`config.mk`:
```
export PLATFORM = asap7
export DESIGN_NAME = mbist_sched_flat
export DESIGN_NICKNAME = d
export VERILOG_FILES = /design/src/rtl/mbist_sched_if.sv /design/src/rtl/mbist_sched.sv /design/src/flat_wrapper.sv
export SDC_FILE = /design/constraint.sdc
export NUM_CORES = 1
export LEC_CHECK = 0
export BUFFER_PORTS_ARGS = -buffer_cell BUFx2_ASAP7_75t_R
export CAP_MARGIN = 20
export CORE_UTILIZATION = 35
export CORNER = BC
export CTS_BUF_LIST = BUFx16f_ASAP7_75t_R
export CTS_CLUSTER_DIAMETER = 15
export CTS_CLUSTER_SIZE = 25
export DETAILED_ROUTE_END_ITERATION = 8
export GPL_ROUTABILITY_DRIVEN = 0
export HOLD_SLACK_MARGIN = 8.0
export PLACE_DENSITY = 0.52
export SYNTH_ARGS = -nofsm -noshare
export SYNTH_HDL_FRONTEND = slang
export SYNTH_SLANG_ARGS = --single-unit
```
`constraint.sdc`:
```
# times in ps, capacitances in fF
create_clock -name clk -period 440 [get_ports clk]
set_input_delay 88 -clock clk [delete_from_list [all_inputs] [get_ports clk]]
set_output_delay 88 -clock clk [all_outputs]
set_load 2 [all_outputs]
```
`src/rtl/mbist_sched_if.sv`:
```
// Handshake bundle between the MBIST scheduler, the SoC test controller and the shared engine.
// The slave modport is the scheduler's view; master is the controller/engine side.
interface mbist_sched_if #(
   parameter int unsigned NUM_MEM = 4,
   parameter int unsigned SEL_W   = 2
);
   logic               start;
   logic               abort;
   logic [NUM_MEM-1:0] mem_mask;
   logic               bist_done;
   logic               fault_flag;
   logic               bist_rst_n;
   logic               bist_mode;
   logic [SEL_W-1:0]   mem_sel;
   logic               busy;
   logic               done;
   logic               pass;
   logic               aborted;
   logic [NUM_MEM-1:0] fault_map;
   logic [NUM_MEM-1:0] tmo_map;

   modport master (
      output start, abort, mem_mask, bist_done, fault_flag,
      input  bist_rst_n, bist_mode, mem_sel, busy, done, pass, aborted, fault_map, tmo_map
   );

   modport slave (
      input  start, abort, mem_mask, bist_done, fault_flag,
      output bist_rst_n, bist_mode, mem_sel, busy, done, pass, aborted, fault_map, tmo_map
   );
endinterface

```
`src/rtl/mbist_sched.sv`:
```
// Runs one shared MBIST engine over each enabled memory in ascending order and
// collects per-memory fault/timeout maps plus an overall pass/done result.
module mbist_sched #(
   parameter int unsigned         NUM_MEM = 4,
   parameter int unsigned         SEL_W   = 2,
   parameter int unsigned         RST_CYC = 2,
   parameter int unsigned         TMO_W   = 16,
   parameter logic [TMO_W-1:0]    TMO_MAX = 16'hFFFF
) (
   input  logic          clk,
   input  logic          rst,
   mbist_sched_if.slave  bus
);
   localparam int unsigned      PTR_W    = $clog2(NUM_MEM + 1);
   localparam int unsigned      CNT_W    = (RST_CYC > 1) ? $clog2(RST_CYC) : 1;
   localparam logic [TMO_W-1:0] TMO_LAST = TMO_MAX - 1'b1;

   localparam logic [2:0] StIdle   = 3'd0;
   localparam logic [2:0] StScan   = 3'd1;
   localparam logic [2:0] StRst    = 3'd2;
   localparam logic [2:0] StRun    = 3'd3;
   localparam logic [2:0] StDrain  = 3'd4;
   localparam logic [2:0] StFinish = 3'd5;

   logic [2:0]         state_q, state_d;
   logic [PTR_W-1:0]   ptr_q, ptr_d;
   logic [NUM_MEM-1:0] mask_q, mask_d;
   logic [CNT_W-1:0]   cnt_q, cnt_d;
   logic [TMO_W-1:0]   tmo_q, tmo_d;
   logic [SEL_W-1:0]   mem_sel_q, mem_sel_d;
   logic               bist_rst_n_q, bist_rst_n_d;
   logic               bist_mode_q, bist_mode_d;
   logic               busy_q, busy_d;
   logic               done_q, done_d;
   logic               pass_q, pass_d;
   logic               aborted_q, aborted_d;
   logic [NUM_MEM-1:0] fault_map_q, fault_map_d;
   logic [NUM_MEM-1:0] tmo_map_q, tmo_map_d;

   logic [NUM_MEM-1:0] mask_sh;
   logic [NUM_MEM-1:0] ptr_bit;
   logic               abort_ok;

   // Shifts avoid indexing past the mask when ptr reaches NUM_MEM.
   assign mask_sh  = mask_q >> ptr_q;
   assign ptr_bit  = NUM_MEM'(1) << ptr_q;
   assign abort_ok = bus.abort && (state_q inside {StScan, StRst, StRun, StDrain});

   always_comb begin
      state_d     = state_q;
      ptr_d       = ptr_q;
      mask_d      = mask_q;
      cnt_d       = cnt_q;
      tmo_d       = tmo_q;
      mem_sel_d   = mem_sel_q;
      busy_d      = busy_q;
      done_d      = 1'b0;
      pass_d      = pass_q;
      aborted_d   = aborted_q;
      fault_map_d = fault_map_q;
      tmo_map_d   = tmo_map_q;

      if (abort_ok) begin
         aborted_d = 1'b1;
         state_d   = StFinish;
      end else begin
         unique case (state_q)
            StIdle: begin
               if (bus.start) begin
                  mask_d      = bus.mem_mask;
                  ptr_d       = '0;
                  fault_map_d = '0;
                  tmo_map_d   = '0;
                  pass_d      = 1'b0;
                  aborted_d   = 1'b0;
                  busy_d      = 1'b1;
                  state_d     = StScan;
               end
            end
            StScan: begin
               if (ptr_q == PTR_W'(NUM_MEM)) begin
                  state_d = StFinish;
               end else if (mask_sh[0]) begin
                  mem_sel_d = SEL_W'(ptr_q);
                  cnt_d     = CNT_W'(RST_CYC - 1);
                  state_d   = StRst;
               end else begin
                  ptr_d = ptr_q + 1'b1;
               end
            end
            StRst: begin
               if (cnt_q == '0) begin
                  tmo_d   = '0;
                  state_d = StRun;
               end else begin
                  cnt_d = cnt_q - 1'b1;
               end
            end
            StRun: begin
               // A completion landing on the last timeout cycle is not a timeout.
               if (bus.bist_done) begin
                  if (bus.fault_flag) fault_map_d = fault_map_q | ptr_bit;
                  state_d = StDrain;
               end else if (tmo_q == TMO_LAST) begin
                  fault_map_d = fault_map_q | ptr_bit;
                  tmo_map_d   = tmo_map_q | ptr_bit;
                  state_d     = StDrain;
               end else begin
                  tmo_d = tmo_q + 1'b1;
               end
            end
            StDrain: begin
               ptr_d   = ptr_q + 1'b1;
               state_d = StScan;
            end
            StFinish: begin
               done_d  = 1'b1;
               pass_d  = ~|fault_map_q & ~aborted_q;
               busy_d  = 1'b0;
               state_d = StIdle;
            end
            default: state_d = StIdle;
         endcase
      end

      // Engine controls track the upcoming state so they flip with the state register.
      bist_mode_d  = (state_d == StRun);
      bist_rst_n_d = (state_d == StRun);
   end

   always_ff @(posedge clk) begin
      if (rst) begin
         state_q      <= StIdle;
         ptr_q        <= '0;
         mask_q       <= '0;
         cnt_q        <= '0;
         tmo_q        <= '0;
         mem_sel_q    <= '0;
         bist_rst_n_q <= 1'b0;
         bist_mode_q  <= 1'b0;
         busy_q       <= 1'b0;
         done_q       <= 1'b0;
         pass_q       <= 1'b0;
         aborted_q    <= 1'b0;
         fault_map_q  <= '0;
         tmo_map_q    <= '0;
      end else begin
         state_q      <= state_d;
         ptr_q        <= ptr_d;
         mask_q       <= mask_d;
         cnt_q        <= cnt_d;
         tmo_q        <= tmo_d;
         mem_sel_q    <= mem_sel_d;
         bist_rst_n_q <= bist_rst_n_d;
         bist_mode_q  <= bist_mode_d;
         busy_q       <= busy_d;
         done_q       <= done_d;
         pass_q       <= pass_d;
         aborted_q    <= aborted_d;
         fault_map_q  <= fault_map_d;
         tmo_map_q    <= tmo_map_d;
      end
   end

   assign bus.bist_rst_n = bist_rst_n_q;
   assign bus.bist_mode  = bist_mode_q;
   assign bus.mem_sel    = mem_sel_q;
   assign bus.busy       = busy_q;
   assign bus.done       = done_q;
   assign bus.pass       = pass_q;
   assign bus.aborted    = aborted_q;
   assign bus.fault_map  = fault_map_q;
   assign bus.tmo_map    = tmo_map_q;
endmodule

```
`src/flat_wrapper.sv`:
```
// flat-port wrapper written by rule: the top's interface ports become plain ports
module mbist_sched_flat 
#(
   parameter int unsigned         NUM_MEM = 4,
   parameter int unsigned         SEL_W   = 2,
   parameter int unsigned         RST_CYC = 2,
   parameter int unsigned         TMO_W   = 16,
   parameter logic [TMO_W-1:0]    TMO_MAX = 16'hFFFF
)
  (clk, rst, bus_start, bus_abort, bus_mem_mask, bus_bist_done, bus_fault_flag, bus_bist_rst_n, bus_bist_mode, bus_mem_sel, bus_busy, bus_done, bus_pass, bus_aborted, bus_fault_map, bus_tmo_map);
  mbist_sched_if #(.NUM_MEM(NUM_MEM), .SEL_W(SEL_W)) bus_i ();
  input  logic clk;
  input  logic rst;
  input wire logic [$bits(bus_i.start)-1:0] bus_start;
  input wire logic [$bits(bus_i.abort)-1:0] bus_abort;
  input wire logic [$bits(bus_i.mem_mask)-1:0] bus_mem_mask;
  input wire logic [$bits(bus_i.bist_done)-1:0] bus_bist_done;
  input wire logic [$bits(bus_i.fault_flag)-1:0] bus_fault_flag;
  output wire logic [$bits(bus_i.bist_rst_n)-1:0] bus_bist_rst_n;
  output wire logic [$bits(bus_i.bist_mode)-1:0] bus_bist_mode;
  output wire logic [$bits(bus_i.mem_sel)-1:0] bus_mem_sel;
  output wire logic [$bits(bus_i.busy)-1:0] bus_busy;
  output wire logic [$bits(bus_i.done)-1:0] bus_done;
  output wire logic [$bits(bus_i.pass)-1:0] bus_pass;
  output wire logic [$bits(bus_i.aborted)-1:0] bus_aborted;
  output wire logic [$bits(bus_i.fault_map)-1:0] bus_fault_map;
  output wire logic [$bits(bus_i.tmo_map)-1:0] bus_tmo_map;
  assign bus_i.start = bus_start;
  assign bus_i.abort = bus_abort;
  assign bus_i.mem_mask = bus_mem_mask;
  assign bus_i.bist_done = bus_bist_done;
  assign bus_i.fault_flag = bus_fault_flag;
  assign bus_bist_rst_n = bus_i.bist_rst_n;
  assign bus_bist_mode = bus_i.bist_mode;
  assign bus_mem_sel = bus_i.mem_sel;
  assign bus_busy = bus_i.busy;
  assign bus_done = bus_i.done;
  assign bus_pass = bus_i.pass;
  assign bus_aborted = bus_i.aborted;
  assign bus_fault_map = bus_i.fault_map;
  assign bus_tmo_map = bus_i.tmo_map;
  mbist_sched #(.NUM_MEM(NUM_MEM), .SEL_W(SEL_W), .RST_CYC(RST_CYC), .TMO_W(TMO_W), .TMO_MAX(TMO_MAX)) u_core (.clk(clk), .rst(rst), .bus(bus_i));
endmodule
```
=== Word-level counts from Yosys, hierarchy flattened ===
Index checks and enable logic that the tools add are counted.

* Shift operators: 2
* Reduce and logical (&&, ||, !) cells: 22
* Add/subtract/negate cells: 3
* Muxes and demuxes: 35
* Bitwise gates (word level): 6
* Equal/unequal tests: 18

{| class="wikitable"
|+ Operators by type and width
! cell !! number
|-
| two-way mux 16 bit || 3
|-
| case mux 16 bit (2 select lines) || 1
|-
| two-way mux 3 bit || 10
|-
| two-way mux 4 bit || 6
|-
| AND reduction 5 bit || 4
|-
| adder 16 x 1 -> 16 bit (second input constant) || 1
|-
| == test 16 bit (second input constant) || 1
|-
| case mux 4 bit (2 select lines) || 2
|-
| case mux 3 bit (5 select lines) || 1
|-
| inequality test 2 bit (second input constant) || 7
|-
| nonzero test 2 bit || 6
|-
| == test 3 x 2 -> 1 bit (second input constant) || 3
|-
| == test 3 bit (second input constant) || 3
|-
| case mux 3 bit (3 select lines) || 1
|-
| two-way mux 1 bit || 8
|-
| OR 4 bit || 2
|-
| AND reduction 4 bit || 2
|-
| inequality test 3 bit (second input constant) || 2
|-
| case mux 1 bit (2 select lines) || 3
|-
| AND reduction 3 bit || 2
|-
| nonzero test 4 bit || 1
|-
| OR reduction 4 bit || 1
|-
| left shift 1 x 3 -> 4 bit (first input constant) || 1
|-
| right shift 4 x 3 -> 1 bit || 1
|-
| 12 further kinds || 14
|}

* Output and inout bits: 16
* Bits in registers: 42
* Bits of input ports: 10
* Logic and storage cells: 99

=== Logic depth before layout (Yosys ltp) ===
Gate-level depths: netlist (run 1).

* Depth after elaboration: 6
* Mapped depth: 7
* Mapped depth without buffers: 5

=== Worst setup path before layout (run 1) ===
OpenSTA, ideal clock, no wires.

* Path kind: input port to flip-flop
* Start point: in bus_abort
* End point: reg u_core.tmo_q[12]
* Stages: 6
* Setup time: 10.1 ps
* Arrival time: 237.2 ps
* Setup slack: 192.6 ps
* Data required time: 429.9 ps
* Path through: BUFx2 -> OR3x1 -> BUFx2 -> OR3x2 -> OR4x1 -> OA211x2

* Longest elaborated chain between the ends: 3

{| class="wikitable"
|+ Ends and longest elaborated chain
! what !! line !! source
|-
| start, declared || flat_wrapper.sv:15 || <nowiki>input wire logic [$bits(bus_i.abort)-1:0] bus_abort;</nowiki>
|-
| logical AND 1 bit || mbist_sched.sv:47 || <nowiki>assign abort_ok = bus.abort && (state_q inside {StScan, StRst, StRun, StDrain});</nowiki>
|-
| inverter 1 bit (no line) || n/a ||
|-
| AND reduction 5 bit (no line) || n/a ||
|-
| end signal, assigned || mbist_sched.sv:152 || <nowiki>tmo_q <= tmo_d;</nowiki>
|-
| end, declared || mbist_sched.sv:29 || <nowiki>logic [TMO_W-1:0] tmo_q, tmo_d;</nowiki>
|}

No other way between the ends.
A chain may end at the register's enable or synchronous reset.

=== Worst setup path after layout (run 1) ===
* Start point: reg u_core.state_q[0]
* End point: reg u_core.tmo_map_q[1], in the netlist u_core.bus.tmo_map[1]

* Longest elaborated chain between the ends: 5
* Elaborated cells on any way between the ends: 14
* Those cells by class: eq/ne (7); mux (1); bitwise (1); reduce/logical (5)

{| class="wikitable"
|+ Ends and longest elaborated chain
! what !! line !! source
|-
| start, declared || mbist_sched.sv:25 || <nowiki>logic [2:0] state_q, state_d;</nowiki>
|-
| start signal, assigned || mbist_sched.sv:133 || <nowiki>state_q <= StIdle;</nowiki>
|-
| start signal, assigned || mbist_sched.sv:148 || <nowiki>state_q <= state_d;</nowiki>
|-
| == test 3 x 1 -> 1 bit, or another cell as far along || mbist_sched.sv:47 ||
|-
| nonzero test 4 bit || mbist_sched.sv:47 ||
|-
| logical AND 1 bit || mbist_sched.sv:47 ||
|-
| inverter 1 bit (no line) || n/a ||
|-
| AND reduction 5 bit (no line) || n/a ||
|-
| end signal, assigned || mbist_sched.sv:161 || <nowiki>tmo_map_q <= tmo_map_d;</nowiki>
|-
| end, declared || mbist_sched.sv:38 || <nowiki>logic [NUM_MEM-1:0] tmo_map_q, tmo_map_d;</nowiki>
|}

Parallel ways exist; a longest one is shown, timed or not.

==> results of run 1 <==
-- path summary, 6_finish.rpt --
path | end | slack, ps | cells after the start
max | u_core.bus.tmo_map[1]$_SDFFE_PP0P_ | 176 | 5
min | u_core.bus.tmo_map[0]$_SDFFE_PP0P_ | 36 | 1
max reg2reg | u_core.bus.tmo_map[1]$_SDFFE_PP0P_ | 176 | 5
min reg2reg | u_core.bus.tmo_map[0]$_SDFFE_PP0P_ | 36 | 1
-- layout make-up --
type / instances / area [sq um] / area share, %
clock inverter: 3 / 0.160 / 0.428
inverter: 35 / 1.53 / 4.09
clock buffer: 5 / 1.60 / 4.28
tap: 70 / 2.04 / 5.45
timing repair buffer: 25 / 1.82 / 4.87
multi-input combinational: 165 / 18.0 / 48.2
sequential: 42 / 12.2 / 32.7
-- flip-flops by register name (all words and copies together), names as in the netlist, 2 cells and up --
register and flops:
u_core.tmo_q 16, u_core.bus.fault_map 4, u_core.bus.tmo_map 4, u_core.mask_q 4
u_core.ptr_q 3, u_core.state_q 3, u_core.bus.mem_sel 2
-- cell usage after synthesis (9+ instances only) --
library cell,number,area share (%)
DFFHQNx1,42,37
NOR2x1,10,2.7
OAI21x1,12,4.2
INVx1,35,4.6
OA211x2,12,4.2
AO21x1,9,2.4
OA21x2,9,2.8
BUFx2,16,3.5
NAND2x1,15,4.0
AND3x1,10,2.7
OR3x1,14,3.7
OR4x1,14,4.3
-- logic make-up (layout without fill, tap and decap cells) --
| family | after synthesis | in the layout | share of synthesized area (%) |
|---|---|---|---|
| flip-flops | 42 | 42 | 37.1 |
| buffers and inverters | 51 | 68 | 8.18 |
| AO/OA/AOI/OAI | 69 | 69 | 25.9 |
| AND/OR/NAND/NOR | 92 | 92 | 26.8 |
| XOR/XNOR | 4 | 4 | 1.95 |
-- worst reg2reg max path: stages (launching register included) --
cell      delay, ps
DFFHQNx1         68
INVx1            38
OR4x1            40
NAND2x1          49
OR4x1            44
OAI22x1          14
-- power groups by stage --
stage / clock network [mW] / registers, mW / logic, mW
after floorplan: 0 / 0.201 / 0.232
after global placement: 0 / 0.221 / 0.236
after detailed placement: 0 / 0.221 / 0.234
after CTS: 0.166 / 0.217 / 0.235
after global routing: 0.170 / 0.219 / 0.245
final: 0.165 / 0.217 / 0.235
-- metrics by stage --
step / util, % / instances
5_1_grt: 41.0 / 345
6_report: 41.0 / 345
4_1_cts: 41.0 / 345
2_1_floorplan: - / 258
3_5_place_dp: 39.1 / 337
3_3_place_gp: 39.1 / 337
-- metal layers --
layer / GRT usage (%) / part of all wire [%] / vias up
M4: 1.82 / 4.9 / 12
M6: 0 / 0 / 0
M2: 13.4 / 46 / 1285
M5: 1.37 / 1.7 / 0
M7: 0 / 0 / -
M1: - / - / 948
M3: 10.6 / 47 / 63
==> summary.txt, run 1 <==
Setup path
  • CP Launch Type: flop
  • Crit-path cells: INVx1 -> OR4x1 -> NAND2x1 -> OR4x1 -> OAI22x1
  • Critical path fanouts, max: 13
  • Critical path launch point: u_core.state_q[0]$_SDFF_PP0_
  • Slowest stage cell, crit path: DFFHQNx1
  • FF-to-FF Start: u_core.state_q[0]$_SDFF_PP0_
  • Critical path type: flop to flop
  • Critical Path RT: 459 ps
  • Top Family by Delay on Critical Path: simple AND/OR/NAND/NOR gates
  • Buf+Inv Stages, Crit Path: 1
  • Crit. End Element: flop
  • Most frequent CP cell: OR4x1
  • Crit-path max cell delay: 68 ps
  • Arr. time, crit path: 283 ps

Synthesis
  • Gate Count Post-Synth: roughly 260
  • Yosys reg bits: 42
  • Prevailing post-synth register cell: DFFHQNx1
  • Sequential share of the synthesized area: 37.1%
  • Mapped cell area: approximately 33 sq um
  • Synthesized Nets: ~270
  • Yosys warns: 1
  • Post-synth cell types: 32
  • Synthesized area per cell: roughly 0.13 sq um
  • Post-synth ARST share: 0%

Power and ir drop
  • Part of the power in the clock network: between 20% and 30%
  • PwrDens: ~16000 mW/mm^2
  • Logic pwr share: 38.1%
  • VDD IR-drop max: 3790 uV
  • Total power: 0.617 mW
  • Reg power frac: around a third
  • Pint: around 0.4 mW
  • Sw power: 0.218 mW
  • Leakage power: between 20 and 25 nW
  • Net Sw Frac: between 30% and 40%

Clock tree
  • Clk slew on worst S/H paths: between 8 and 9 ps
  • Maximum root-to-sink buffer count: 2
  • Skew-Pair Late Insertion Delay: between 30 and 40 ps
  • H-tree depth: 2
  • CTS tree: done
  • Root Buffer Master: BUFx16f
  • Hold Buf Count CTS: 0
  • CTS Sinks: between 40 and 50
  • Post_cts resized: 0
  • TritonCTS Buffers: 5
  • Postcts setup bufs: 0

Floorplan
  • Ports: 26
  • Starting density of the core: between 30% and 40%
  • Die Y: ~12 microns
  • Num rows: 35
  • Total die area: 137 sq um
  • DIE WIDTH: 11.7 microns
  • Core footprint: 91.3 sq um

Global routing
  • Congestion Overflow GR: 0
  • First-pass GRT wire length: 998 microns
  • Gr usage total: 5.58%
  • Vias in the first global route: 2082
  • Pin count of the biggest net entering global routing: 16

Detailed routing
  • M3 WL: a little under 300 microns
  • M4 WL post-DR: between 30 and 40 microns
  • M2 wire length: 290 microns
  • WL final: 632 microns
  • Routed vias/inst: between 6 and 7
  • Initial DRT Pass Iterations: 3
  • Iter 0 DRT Violations: 55
  • Antenna viol nets, final: 0
  • Vias: about 2300
  • Wire per inst: 1.83 microns
  • DRC: 0

Final layout
  • Finished Cell Area: about 37 sq um
  • Share of cells above drive strength 1: between 20 and 30%
  • N_diodes: 0
  • Most common cell after layout, fill and taps aside: DFFHQNx1
  • Post-layout nets: approximately 280
  • Commonest non-fill, non-tap cells in the layout: 42 x DFFHQNx1, 36 x INVx1, 25 x BUFx2, 15 x NAND2x1
  • Area grow syn2layout: 13.5%
  • FILL cells: ~480

Worst hold path
  • Worst hold start: u_core.bus.tmo_map[0]$_SDFFE_PP0P_
  • Hold crit path type: flop to flop

Timing
  • RSZ-0062 raised after global routing: false
  • Final Setup Violations: 0
  • Crit share post-route: 60.1%
  • Max Slew Vio Count: 0
  • Max Clk Rate: 3780 MHz
  • Clock skew: between 2 and 3 ps
  • Min Clock Period, post-route: 264 ps
  • Fin Hold WS: 35.7 ps
  • Slew headroom: between 60% and 70%
  • Setup TNS: 0 ps
  • Worst-margin pin slew: between 90 and 100 ps
  • Min setup slack post-route: between 150 and 200 ps
  • Fin. Hold Viols: 0

Place
  • Dpl hpwl: ~470 microns
  • Post-Place Worst Slack: 165 ps
  • PortBufs: 25
  • Post-DP Area: around 36 sq um

Job
  • Max-cap viol count: 0

Outcome
  • Status: finished, final reports clean
No activity file was read; power rests on OpenSTA's default activity.
==> inputs of run 2 (changes only) <==
==> constraint.sdc (replaced) <==
# times in ps, capacitances in fF
create_clock -name clk -period 270 [get_ports clk]
set_input_delay 54 -clock clk [delete_from_list [all_inputs] [get_ports clk]]
set_output_delay 54 -clock clk [all_outputs]
set_load 2 [all_outputs]
==> summary.txt, run 2 (same netlist as run 1, synthesis figures left out) <==
Outcome
  • Status: finished, final reports clean (unchanged)

Setup path
  • Critical path type: flop to flop (unchanged)
  • Reg2Reg Depth: 5 (unchanged)
  • Critical Path RT: 301 ps (was 459 ps)
  • Arr. time, crit path: 255 ps (was 283 ps)
  • Most frequent CP cell: OR4x2 (was OR4x1)
  • CP Launch Type: flop (unchanged)
  • Slowest stage cell, crit path: DFFHQNx1 (unchanged)
  • Crit-path cells: OR4x2 -> OR4x2 -> OR3x2 -> OR4x1 -> OA211x2 (was INVx1 -> OR4x1 -> NAND2x1 -> OR4x1 -> OAI22x1)
  • FF-to-FF Start: u_core.tmo_q[2]$_SDFFE_PP0P_ (was u_core.state_q[0]$_SDFF_PP0_)
  • Crit-path max cell delay: 45 ps (was 68 ps)
  • FF-to-FF End: u_core.tmo_q[12]$_SDFFE_PP0P_ (was u_core.bus.tmo_map[1]$_SDFFE_PP0P_)
  • R2R Setup Slk: 46 ps (was 176 ps)
  • Crit. End Element: flop (unchanged)
  • Critical path fanouts, max: 8 (was 13)

Power and ir drop
  • Pint: 0.660 mW (was 0.399 mW)
  • Leakage power: 22.9 nW (was 22.4 nW)
  • Logic pwr share: 39.6% (was 38.1%)
  • VDD IR-drop max: 5520 uV (was 3790 uV)
  • Total power: 1.01 mW (was 0.617 mW)
  • Part of the power in the clock network: 26.4% (was 26.7%)
  • PwrDens: 26700 mW/mm^2 (was 16500 mW/mm^2)
  • Net Sw Frac: 34.8% (was 35.3%)
  • Sw power: 0.351 mW (was 0.218 mW)
  • Reg power frac: 34.0% (was 35.2%)

Clock tree
  • Clk slew on worst S/H paths: 9 ps (about the same)
  • CTS tree: done (unchanged)
  • Maximum root-to-sink buffer count: 2 (unchanged)
  • Hold Buf Count CTS: 0 (unchanged)
  • Skew-Pair Late Insertion Delay: 33 ps (was 32 ps)
  • Post_cts resized: 0 (unchanged)
  • Postcts setup bufs: 0 (unchanged)
  • TritonCTS Buffers: 5 (unchanged)
  • Root Buffer Master: BUFx16f (unchanged)
  • H-tree depth: 2 (unchanged)
  • CTS Sinks: 42 (unchanged)

Worst hold path
  • Hold path cells: 1 (unchanged)
  • Hold Path End: u_core.bus.tmo_map[1]$_SDFFE_PP0P_ (was u_core.bus.tmo_map[0]$_SDFFE_PP0P_)
  • Worst hold start: u_core.bus.tmo_map[1]$_SDFFE_PP0P_ (was u_core.bus.tmo_map[0]$_SDFFE_PP0P_)
  • Hold crit path type: flop to flop (unchanged)

Floorplan
  • Starting density of the core: 36.1% (unchanged)
  • Core footprint: 91.3 sq um (unchanged)
  • Num rows: 35 (unchanged)
  • Die Y: 11.7 microns (unchanged)
  • DIE WIDTH: 11.7 microns (unchanged)
  • Total die area: 137 sq um (unchanged)
  • Ports: 26 (unchanged)

Detailed routing
  • Iter 0 DRT Violations: 62 (was 55)
  • Wire per inst: 1.77 microns (was 1.83 microns)
  • M4 WL post-DR: 33 microns (was 31 microns)
  • M2 wire length: 278 microns (was 290 microns)
  • M3 WL: 291 microns (was 298 microns)
  • Initial DRT Pass Iterations: 2 (was 3)
  • Routed vias/inst: 6.55 (was 6.69)
  • Antenna viol nets, final: 0 (unchanged)
  • DRC: 0 (unchanged)
  • WL final: 619 microns (was 632 microns)
  • Vias: 2294 (was 2308)

Global routing
  • Vias in the first global route: 2159 (was 2082)
  • Congestion Overflow GR: 0 (unchanged)
  • Gr usage total: 5.69% (was 5.58%)
  • Pin count of the biggest net entering global routing: 16 (unchanged)
  • First-pass GRT wire length: 1.01 mm (was 998 microns)

Timing
  • Fin. Hold Viols: 0 (unchanged)
  • Min Clock Period, post-route: 224 ps (was 264 ps)
  • Worst-margin pin slew: 84.2 ps (was 99.3 ps)
  • Max Clk Rate: 4460 MHz (was 3780 MHz)
  • Setup TNS: 0 ps (unchanged)
  • Final Setup Violations: 0 (unchanged)
  • Clock skew: 2.84 ps (was 2.82 ps)
  • Max Slew Vio Count: 0 (unchanged)
  • Crit share post-route: 83.1% (was 60.1%)
  • Fin Hold WS: 35.6 ps (was 35.7 ps)
  • RSZ-0062 raised after global routing: false (unchanged)
  • Slew headroom: 73.7% (was 69.0%)

Final layout
  • Largest register by flop count: u_core.tmo_q (unchanged)
  • Largest register FFs: 16 (unchanged)
  • Post-layout nets: 289 (was 284)
  • Area grow syn2layout: 14.9% (was 13.5%)
  • N_diodes: 0 (unchanged)
  • Commonest non-fill, non-tap cells in the layout: 42 x DFFHQNx1, 36 x INVx1, 25 x BUFx2, 15 x NAND2x1 (unchanged)
  • Share of cells above drive strength 1: 29.3% (was 28.0%)
  • Finished Cell Area: 37.9 sq um (was 37.4 sq um)
  • Final Util: 41.5% (was 41.0%)
  • Most common cell after layout, fill and taps aside: DFFHQNx1 (unchanged)

Place
  • Post-DP Area: 36.1 sq um (was 35.7 sq um)
  • Dpl hpwl: 464 microns (was 467 microns)
  • PortBufs: 25 (unchanged)

Job
  • Max-cap viol count: 0 (unchanged)
-- run 2: changes by cell type in the layout (fill, tap and decap cells not counted), sizes merged --
| cell | change |
|---|---|
| BUF | +5 |
-- run 2: cell type report --
type                    count  area [sq um]
clock inverters             3         0.160
well taps                  70          2.04
clock buffers               5          1.60
flip-flops and latches     42          12.2
multi-input cells         165          18.0
inverters                  35          1.53
fillers                   488          53.5
repair buffers             30          2.26
-- run 2: power by group through the flow --
stage	combinational, mW	sequential (mW)	clock, mW
finish	0.400	0.344	0.267
CTS	0.402	0.345	0.271
global route	0.421	0.347	0.278
global placement	0.401	0.351	0
floorplan	0.377	0.328	0
detailed placement	0.401	0.351	0
-- run 2: worst max-delay path by stage --
stage / from / end / slack [ps]
floorplan: u_core.tmo_q[2]$_SDFFE_PP0P_ / u_core.tmo_q[12]$_SDFFE_PP0P_ / 47
global placement: u_core.tmo_q[2]$_SDFFE_PP0P_ / u_core.tmo_q[12]$_SDFFE_PP0P_ / 41
detailed placement: u_core.tmo_q[2]$_SDFFE_PP0P_ / u_core.tmo_q[12]$_SDFFE_PP0P_ / 40
CTS: u_core.tmo_q[2]$_SDFFE_PP0P_ / u_core.tmo_q[12]$_SDFFE_PP0P_ / 45
global route: u_core.tmo_q[2]$_SDFFE_PP0P_ / u_core.tmo_q[12]$_SDFFE_PP0P_ / 41
finish: u_core.tmo_q[2]$_SDFFE_PP0P_ / u_core.tmo_q[12]$_SDFFE_PP0P_ / 46
-- run 2: per-stage QoR --
stage	setup slack (ps)	std cells
global placement	41.3	342
CTS	44.5	350
floorplan	46.9	258
detailed placement	39.8	342
global route	41.5	350
finish	45.8	350
-- run 2: critical path, delay by kind of cell, from the launching register on --
family           cells  cell delay (ps)
AO/OA/AOI/OAI        1               28
flip-flops           1               45
AND/OR/NAND/NOR      4              149
-- run 2: layer usage --
metal  part of all wire (%)  global-route usage [%]
M5                      2.6                    1.73
M4                      5.3                    1.79
M6                        0                       0
M7                        0                       0
M2                       45                    13.3
M3                       47                    10.9
